### src/rtl/mult_arbiter_ctrl.sv
// rtl/mult_arbiter_ctrl.sv - two-requester round-robin front end for an external pipelined multiplier
module mult_arbiter_ctrl #(
  parameter int DATA_WIDTH = 4,
  parameter int MULT_LAT   = 2
) (
  input  logic                    clk,
  input  logic                    rst_n,
  input  logic [1:0]              req_valid,
  output logic [1:0]              req_ready,
  input  logic [2*DATA_WIDTH-1:0] req_a,
  input  logic [2*DATA_WIDTH-1:0] req_b,
  output logic                    rsp_valid,
  input  logic                    rsp_ready,
  output logic                    rsp_id,
  output logic [2*DATA_WIDTH-1:0] rsp_data,
  output logic                    EA,
  output logic                    EB,
  output logic [DATA_WIDTH-1:0]   A_in,
  output logic [DATA_WIDTH-1:0]   B_in,
  input  logic [2*DATA_WIDTH-1:0] P_out
);

  typedef enum logic [1:0] {IDLE, ISSUE, WAIT, RESP} state_t;

  localparam logic [3:0] LAT_LOAD = 4'(MULT_LAT);

  state_t                  state_q, state_d;
  logic                    ptr_q, ptr_d;
  logic                    id_q, id_d;
  logic [3:0]              cnt_q, cnt_d;
  logic [DATA_WIDTH-1:0]   a_q, a_d;
  logic [DATA_WIDTH-1:0]   b_q, b_d;
  logic [2*DATA_WIDTH-1:0] data_q, data_d;
  logic                    en_q, en_d;
  logic                    valid_q, valid_d;
  logic [1:0]              grant;
  logic                    win_id;

  // Pointer names the requester preferred on a tie; the grant is gated by
  // rst_n so req_ready drops the instant reset asserts.
  always_comb begin
    win_id = 1'b0;
    case (req_valid)
      2'b01:   win_id = 1'b0;
      2'b10:   win_id = 1'b1;
      2'b11:   win_id = ptr_q;
      default: win_id = 1'b0;
    endcase
    grant = 2'b00;
    if (rst_n && (state_q == IDLE) && (req_valid != 2'b00)) begin
      grant[win_id] = 1'b1;
    end
  end

  always_comb begin
    state_d = state_q;
    ptr_d   = ptr_q;
    id_d    = id_q;
    cnt_d   = cnt_q;
    a_d     = a_q;
    b_d     = b_q;
    data_d  = data_q;
    en_d    = 1'b0;
    valid_d = valid_q;
    case (state_q)
      IDLE: begin
        if (grant != 2'b00) begin
          state_d = ISSUE;
          id_d    = win_id;
          ptr_d   = ~win_id;
          a_d     = win_id ? req_a[2*DATA_WIDTH-1:DATA_WIDTH] : req_a[DATA_WIDTH-1:0];
          b_d     = win_id ? req_b[2*DATA_WIDTH-1:DATA_WIDTH] : req_b[DATA_WIDTH-1:0];
          en_d    = 1'b1;
        end
      end
      ISSUE: begin
        state_d = WAIT;
        cnt_d   = LAT_LOAD;
      end
      WAIT: begin
        if (cnt_q <= 4'd1) begin
          state_d = RESP;
          data_d  = P_out;
          valid_d = 1'b1;
        end else begin
          cnt_d = cnt_q - 4'd1;
        end
      end
      RESP: begin
        if (rsp_ready) begin
          state_d = IDLE;
          valid_d = 1'b0;
        end
      end
      default: state_d = IDLE;
    endcase
  end

  always_ff @(posedge clk or negedge rst_n) begin
    if (!rst_n) begin
      state_q <= IDLE;
      ptr_q   <= 1'b0;
      id_q    <= 1'b0;
      cnt_q   <= 4'd0;
      a_q     <= '0;
      b_q     <= '0;
      data_q  <= '0;
      en_q    <= 1'b0;
      valid_q <= 1'b0;
    end else begin
      state_q <= state_d;
      ptr_q   <= ptr_d;
      id_q    <= id_d;
      cnt_q   <= cnt_d;
      a_q     <= a_d;
      b_q     <= b_d;
      data_q  <= data_d;
      en_q    <= en_d;
      valid_q <= valid_d;
    end
  end

  assign req_ready = grant;
  assign rsp_valid = valid_q;
  assign rsp_id    = id_q;
  assign rsp_data  = data_q;
  assign EA        = en_q;
  assign EB        = en_q;
  assign A_in      = a_q;
  assign B_in      = b_q;

endmodule

### config.mk
export PLATFORM = ihp-sg13g2
export DESIGN_NAME = mult_arbiter_ctrl
export DESIGN_NICKNAME = d
export VERILOG_FILES = /design/src/rtl/mult_arbiter_ctrl.sv
export SDC_FILE = /design/constraint.sdc
export NUM_CORES = 1
export LEC_CHECK = 0
export BUFFER_PORTS_ARGS = -buffer_cell sg13g2_buf_2
export CORE_MARGIN = 24
export CORE_UTILIZATION = 35
export CTS_CLUSTER_SIZE = 8
export DETAILED_ROUTE_END_ITERATION = 10
export SYNTH_ARGS = -nofsm -noshare
export SYNTH_HDL_FRONTEND = slang
export SYNTH_SLANG_ARGS = --single-unit
export TNS_END_PERCENT = 1
### constraint.sdc
create_clock -name clk -period 1.3 [get_ports clk]
set_input_delay 0.13 -clock clk [delete_from_list [all_inputs] [get_ports clk]]
set_output_delay 0.13 -clock clk [all_outputs]
set_load 0.02 [all_outputs]
* Word level (Yosys, flattened, before mapping)
Index checks and enable logic that the tools add are counted.
** Operators by class
- Add/sub/neg operators :: 1
- Mux-type cells :: 17
- Equal/unequal tests :: 9
- Magnitude comparators :: 3
- Reduce and logical (&&, ||, !) cells :: 13
- Bitwise gates (word level) :: 1
** Operators by type and width (count)
- $mux W4 :: 3
- $eq A2 B2 Y1 const B :: 4
- $mux W2 :: 4
- $pmux W2 S4 :: 1
- $pmux W4 S2 :: 1
- $reduce_bool A2 Y1 :: 4
- $ne A2 B2 Y1 const B :: 3
- $reduce_and A2 Y1 :: 3
- $reduce_and A3 Y1 :: 2
- $mux W1 :: 5
- $le A4 B1 Y1 const B :: 1
- $pmux W1 S2 :: 2
- $sub A4 B1 Y4 const B :: 1
- $logic_and A1 B1 Y1 :: 3
- $eq A2 B1 Y1 const B :: 1
- $logic_not A2 Y1 :: 1
- $lt A1 B2 Y1 const B :: 1
- $ne A2 B1 Y1 const B :: 1
- $demux W1 S1 :: 1
- $ge A1 B1 Y1 const B :: 1
- $not A1 Y1 :: 1
** Storage, ports and cells
- Register bits after elaboration :: 26
- Word-level logic and storage cells :: 53
- Output and inout port bits :: 22
- Input bits :: 29

* Logic depth before layout (Yosys ltp)
Gate-level depths: netlist of run 1.
- Depth after elaboration :: 10
- Gate-level depth with buffers :: 4
- Depth with buffers taken out :: 3

* Worst setup path before layout of run 1
OpenSTA, ideal clock, no wires.
- Kind :: reg-to-reg
- Start point :: register state_q[1]
- End point :: register id_q, in the netlist rsp_id
- Clock period less this slack :: 0.988 ns
- Path buffers :: 0
- Stages on the path, launching flop included :: 4
- Setup time :: 0.122 ns
- Arrival :: 0.867 ns
- Data required time :: 1.178 ns
- Setup slack :: 0.312 ns
- Cells stage by stage :: dfrbpq_1 > nand2b_2 > nor4_1 > a21o_1
** On the way
- Word-level cells in the longest chain between the ends :: 6
** Ends and longest elaborated chain
- from (decl) :: line 27 : state_t state_q, state_d;
- from (signal assigned) :: line 111 : state_q <= state_d;
- $logic_not A2 Y1 :: line 50 : if (rst_n && (state_q == IDLE) && (req_valid != 2'b00)) begin
- $logic_and A1 B1 Y1 (2 in a row) :: line 50
- $mux W2 :: line 50
- via req_ready[1] :: line 9 : output logic [1:0] req_ready,
- $reduce_bool A2 Y1 :: line 67 : if (grant != 2'b00) begin
- $reduce_and A2 Y1 (no line)
- to (signal assigned) :: line 113 : id_q <= id_d;
- to (decl) :: line 29 : logic id_q, id_d;
The timed path passes the listed nets, and every way through them passes these cells.
A chain may end at the register's enable or synchronous reset.

* Worst setup path after layout of run 1
- Start point :: register state_q[0]
- End point :: output port req_ready[1]
** On the way
- Word-level cells in the longest chain between the ends :: 4
** Ends and longest elaborated chain (line)
- $logic_not A2 Y1 :: 50
- $logic_and A1 B1 Y1 (2 in a row) :: 50
- $mux W2 :: 50
- to (decl) :: 9
No other way between the ends.

==> results of run 1 <==
[per-stage QoR]
step           setup WS [ps]   util
2_1_floorplan            312      -
3_3_place_gp             280  0.455
3_5_place_dp             241  0.455
4_1_cts                  186  0.469
5_1_grt                 85.7  0.469
6_report                 192  0.469
[sequential cells by signal, summed over array words and instances (netlist names)]
name	cells
rsp_valid	1
A_in	4
rsp_id	1
cnt_q	4
ptr_q	1
state_q	2
B_in	4
rsp_data	8
EA	1
[power by group through the flow]
| stage | sequential, uW | clock [uW] | combinational, uW |
|---|---|---|---|
| after floorplan | 1820 | 0 | 545 |
| after global placement | 1710 | 0 | 1030 |
| after detailed placement | 1720 | 0 | 1040 |
| after CTS | 1710 | 319 | 1040 |
| after global routing | 1730 | 344 | 1130 |
| final | 1700 | 306 | 1030 |
[cells by family after synthesis]
family / after synthesis
and+or+nand+nor: 41
AOI/OAI and AO/OA: 22
buffers and inverters: 28
muxes: 8
DFF: 26
[area by class of cell]
cell class | count | area [sq um]
flip-flops and latches | 26 | 1270
inverters | 21 | 114
repair buffers | 63 | 550
multi-input cells | 71 | 822
clock buffers | 5 | 72.6
clock inverters | 2 | 10.9
fillers | 378 | 3220
[critical path, cell delays in order, from the launching register on]
cell and delay (ps):
dfrbpq_1 240, buf_2 140, nor4_1 240, buf_2 160
[cells in the final DEF, fill, tap and decap left out]
cell       n
nand2b_2   1
or2_1      9
and4_1     1
and2_1     2
nor2b_2    2
nand3_1    4
a21oi_1    3
buf_4      5
or4_2      1
nand2b_1   4
o21ai_1    6
nor4_1    11
a21o_1     2
mux2_1     8
buf_1     12
dfrbpq_1  26
nor2b_1    2
nand2_1    1
buf_2     51
a22oi_1    3
nor3_2     1
nor2_1     1
inv_1     23
nor3_1     1
a221oi_1   8
[layer usage]
metal | part of all wire | routed length (microns) | vias up
Metal5 | 0 | 0 | -
Metal4 | 0.016 | 81 | 0
Metal3 | 0.43 | 2150 | 17
Metal2 | 0.56 | 2810 | 502
Metal1 | - | - | 583
[final timing paths]
check	slack, ps	cells after the start	to
max	190	3	req_ready[1]
min	120	3	B_in[2]
max reg2reg	260	4	A_in[1]
min reg2reg	310	2	B_in[0]
max in group asynchronous	500	4	rsp_data[7]
min in group asynchronous	140	1	rsp_valid
==> impl_metrics.toml, run 1 <==
[power]
power_leakage_uw = 0.212
intPower_uw = 2180
power_density_nw_per_um2 = 1070
p_clk_frac = 0.101
swShare = 0.281
p_switching_uw = 853
power_uw = 3030
p_comb_frac = 0.338
seqPwrFrac = 0.561
vdd_drop_max_mv = 4.91

[detailed_routing]
drtPass1Iterations = 4
wl_microns = 5040
drcViolationCount = 0
ant_nets = 0
vias = 1102
drt_iter0_markers = 64
via_per_inst = 5.86
wl_per_cell_microns = 26.8

[logic_synthesis]
syn_nets = 154
synth_area_leaders = "dfrbpq_1 56%, mux2_1 6.4%, nor4_1 5.3%"
ys_types = 25
yosys-mux-area-fraction = 0.0638
netlist_instances = 125
synth_simple_gate_area_frac = 0.185
synth-xor-area-share = 0
synth_area_sq_um = 2270
synth_top_area_cell = "dfrbpq_1"
yosys_register_bits = 26
synth_compound_area_frac = 0.112
synth_comb_area_leader = "simple AND/OR/NAND/NOR gates"
synth_area_per_cell_sq_um = 18.2
dominantRegCellSynth = "dfrbpq_1"
yosysTopAreaCellShare = 0.560
synthMostInstantiatedCell = "dfrbpq_1"
synth_commonest_cells = "26 x dfrbpq_1, 21 x inv_1, 11 x nor4_1"
yosysSeqAreaShare = 0.560
yosys_warnings = 1

[cells_and_area]
final_layout_size_suffix_gt1_frac = 0.324
fin_nets = 217
n_antenna_cell = 0
finalNonFillerCells = 188
syn_to_final_growth_pct = 25.1
fin_area_sq_um = 2840

[critical_path]
end_kind = "primary output"
critPathRequiredTime_ps = 1170
reg2reg_from = "state_q[0]"
path_max_fanout = 8
worstSetupStartpointType = "register"
cp_data_arrival_time_ps = 980
crit_type = "register to primary output"
cp-startpoint = "state_q[0]"

[clocking]
post-cts-setup-buffers = 0
clk_pin_slew_ps = 50
clock_latency_ps = 190
cts_resized = 0
cts_sinks = 26
cts_tree = "built"
cts_buffer_depth = 2
tritoncts.num_buffers = 5
hold_buffers = 0
h-tree-depth = 2
cts_root_buf = "buf_4"

[timing]
hold_viol_final = 0
tightest_slew_ps = 225
hold_ws_ps = 116
min_period_ps = 1110
period_share = 0.852
setup_viol = 0
setup_tns_ps = 0
clock_skew_ps = 2.80
drv_fanout = 0
worst_slew_margin_rel = 0.910
fmax_mhz = 903
rsz0062_at_grt = "false"
slew_violations = 0

[die]
io_pins = 51
fp-row-count = 20
initial_core_util = 0.375
die_x_microns = 129
tap_cells = 0
fp.dieH_microns = 129
dieArea_sq_um = 16500
core_sq_um = 6060

[place]
dp_hpwl_microns = 4290
postPlaceCellArea_sq_um = 2760
dp.cells = 181
port_buffers = 50
routabilityCongestion = 0.522

[global_routing]
grt_usage = 0.0427
grtUsagemetal3 = 0.0654
grt_max_degree = 9
antenna_found_initial = 0
use_metal4 = 0
gr-total-overflow = 0
grt_use_metal2 = 0.111
busiest_layer = "Metal2"
grt_pass1_wl_microns = 7600
grt_pass1_vias = 1145

[hold_path]
worstHoldStart = "req_b[2]"
hold_class = "input port to register"

[run]
maxCapViolCount = 0

[outcome]
status = "finished clean"
No activity file was read; power rests on OpenSTA's default activity.
==> inputs of run 2 (changes only) <==
- ABC_AREA: default -> 1
==> run 2 against run 1 <==
- sequential share of layout area increased by 0.23 points
- die area increased by 1.8%
- synthesized cell count increased by 17%
- first-iteration DRC count decreased by 66%
- count of clock-buffer cells in the layout unchanged
- wire length decreased by 8.7%
- area after synthesis increased by 3.0%
- worst setup slack improved by 13 ps
==> impl_metrics.toml, run 2 <==
[outcome]
status = "finished clean"

[clocking]
cts_buffer_depth = 2
cts_tree = "built"
clk_pin_slew_ps = 50
cts_resized = 0
cts_root_buf = "buf_4"
cts_sinks = 26
post-cts-setup-buffers = 0
clock_latency_ps = 190
h-tree-depth = 2
hold_buffers = 0
tritoncts.num_buffers = 5

[critical_path]
cp-startpoint = "state_q[1]"
path_max_fanout = 7
worstSetupStartpointType = "register"
slowest_stage = "dfrbpq_1"
crit_top_cell = "nor2_2"
crit_type = "register to primary output"
rr_worst_depth = 5
critPathRequiredTime_ps = 1170
crit_buf_inv = 2
path_cells = "nor2_2 -> nand2_2 -> nor2_2 -> inv_4 -> nor2_2 -> buf_2"
end_kind = "primary output"
cp_data_arrival_time_ps = 960
cp_slowest_stage_delay_ps = 230
path_delay_family = "simple AND/OR/NAND/NOR gates"
worstReg2RegEnd = "rsp_data[5]"
ff2ff_setup_slack_ps = 260
reg2reg_from = "state_q[1]"

[logic_synthesis]
yosysSeqAreaShare = 0.544
synth_commonest_cells = "34 x nand2_1, 26 x dfrbpq_1, 16 x inv_1"
yosysTopAreaCellShare = 0.544
yosys_warnings = 1
dominantRegCellSynth = "dfrbpq_1"
synth_top_area_cell = "dfrbpq_1"
synth_area_per_cell_sq_um = 16.0
synthMostInstantiatedCell = "nand2_1"
yosys_register_bits = 26
netlist_instances = 146
synth_area_sq_um = 2340
syn_nets = 175
ys_types = 22
synth_area_leaders = "dfrbpq_1 54%, nand2_1 11%, o21ai_1 5.0%"

[timing]
setup_viol = 0
clock_skew_ps = 5.84
drv_fanout = 0
period_share = 0.842
rsz0062_at_grt = "false"
fmax_mhz = 914
tightest_slew_ps = 244
setup_tns_ps = 0
min_period_ps = 1090
hold_viol_final = 0
slew_violations = 0
worst_slew_margin_rel = 0.903

[hold_path]
hold_class = "input port to register"
holdPathStages = 3
worstHoldStart = "P_out[3]"
min_to = "rsp_data[3]"

[power]
p_switching_uw = 862
power_density_nw_per_um2 = 1050
seqPwrFrac = 0.575
vdd_drop_max_mv = 3.86
p_comb_frac = 0.320
power_leakage_uw = 0.220
intPower_uw = 2100
swShare = 0.291
p_clk_frac = 0.105

[global_routing]
antenna_found_initial = 0
grt_max_degree = 9
gr-total-overflow = 0
grt_usage = 0.0383
grt_pass1_vias = 1202
grt_pass1_wl_microns = 7300

[die]
fp.dieH_microns = 130
core_sq_um = 6170
die_x_microns = 130
tap_cells = 0
fp-row-count = 20
initial_core_util = 0.379
io_pins = 51
dieArea_sq_um = 16800

[cells_and_area]
final_layout_size_suffix_gt1_frac = 0.324
final_cell_mix = "50 x buf_2, 34 x nand2_1, 26 x dfrbpq_1"
layout_commonest_cell = "buf_2"
fin_area_sq_um = 2830
n_antenna_cell = 0
fin_nets = 236
fill_cells = 389
largest_reg_flops = 8
syn_to_final_growth_pct = 20.9

[detailed_routing]
wl_metal3_microns = 2340
wl_microns = 4600
vias = 1029
drcViolationCount = 0
drt_iter0_markers = 22
drtPass1Iterations = 4
metal4_length_microns = 10
wl_metal2_microns = 2250
ant_nets = 0
via_per_inst = 4.97
wl_per_cell_microns = 22.2

[place]
port_buffers = 50
postPlaceCellArea_sq_um = 2750
routabilityCongestion = 0.533
dp_hpwl_microns = 3910

[run]
maxCapViolCount = 0
[run 2: changes by cell type in the layout (fill, tap and decap cells not counted), moves of 3 or more]
| cell | delta |
|---|---|
| inv_1 | -5 |
| a221oi_1 | -8 |
| o21ai_1 | +7 |
| nor4_1 | -11 |
| mux2_1 | -8 |
| inv_4 | +3 |
| or2_1 | -9 |
| buf_1 | -3 |
| nor2_2 | +4 |
| nand3b_1 | +8 |
| a22oi_1 | -3 |
| nand2b_1 | +4 |
| nand2_1 | +33 |
| nor2_1 | +12 |
[run 2: through the flow]
step                      total power, uW   util  instances  hold slack, ps  setup WS, ps
after floorplan                      2380      -        146             227           488
after global placement               2670  0.445        200             269           288
after detailed placement             2690  0.445        200             272           261
after CTS                            3000  0.459        207             107           194
after global routing                 3170  0.459        207             101           120
final                                2960  0.459        207             114           205
[run 2: worst max-delay path by stage]
stage / cells past startpoint / slack, ps / end
2_1_floorplan: 4 / 490 / rsp_id
3_3_place_gp: 5 / 290 / rsp_data[5]
3_5_place_dp: 5 / 260 / rsp_data[5]
4_1_cts: 6 / 190 / req_ready[0]
5_1_grt: 6 / 120 / req_ready[0]
6_report: 6 / 210 / req_ready[0]
[run 2: power by group through the flow]
stage | Clock, uW | Combinational [uW] | Sequential [uW]
after floorplan | 0 | 536 | 1850
after global placement | 0 | 962 | 1710
after detailed placement | 0 | 969 | 1720
after CTS | 322 | 973 | 1710
after global routing | 353 | 1090 | 1730
final | 309 | 947 | 1700
[run 2: cell type report]
cell class	instances	area [sq um]	area share
clock buffer	5	72.6	0.0257
timing repair buffer	59	519	0.183
clock inverter	2	10.9	0.00385
multi-input combinational	94	818	0.289
inverter	21	134	0.0475
sequential	26	1270	0.450
[run 2: logic make-up (layout without fill, tap and decap cells)]
kind of cell | count (synthesis) | count (layout) | share of synthesized area
AOI/OAI and AO/OA | 19 | 19 | 0.0775
buffers and inverters | 26 | 87 | 0.106
DFF | 26 | 26 | 0.544
and+or+nand+nor | 75 | 75 | 0.272
[run 2: per-layer routing]
metal | up-vias | share of wire | track usage
Metal5 | - | 0 | 0
Metal4 | 0 | 0.0022 | 0
Metal3 | 2 | 0.51 | 0.0719
Metal2 | 428 | 0.49 | 0.0817
Metal1 | 599 | - | -
[run 2: worst register-to-register path, stage delays in order, from the launching register on]
cell	delay, ps
dfrbpq_1	240
nand2_2	100
inv_4	40
nand3_1	210
buf_1	190
o21ai_1	120
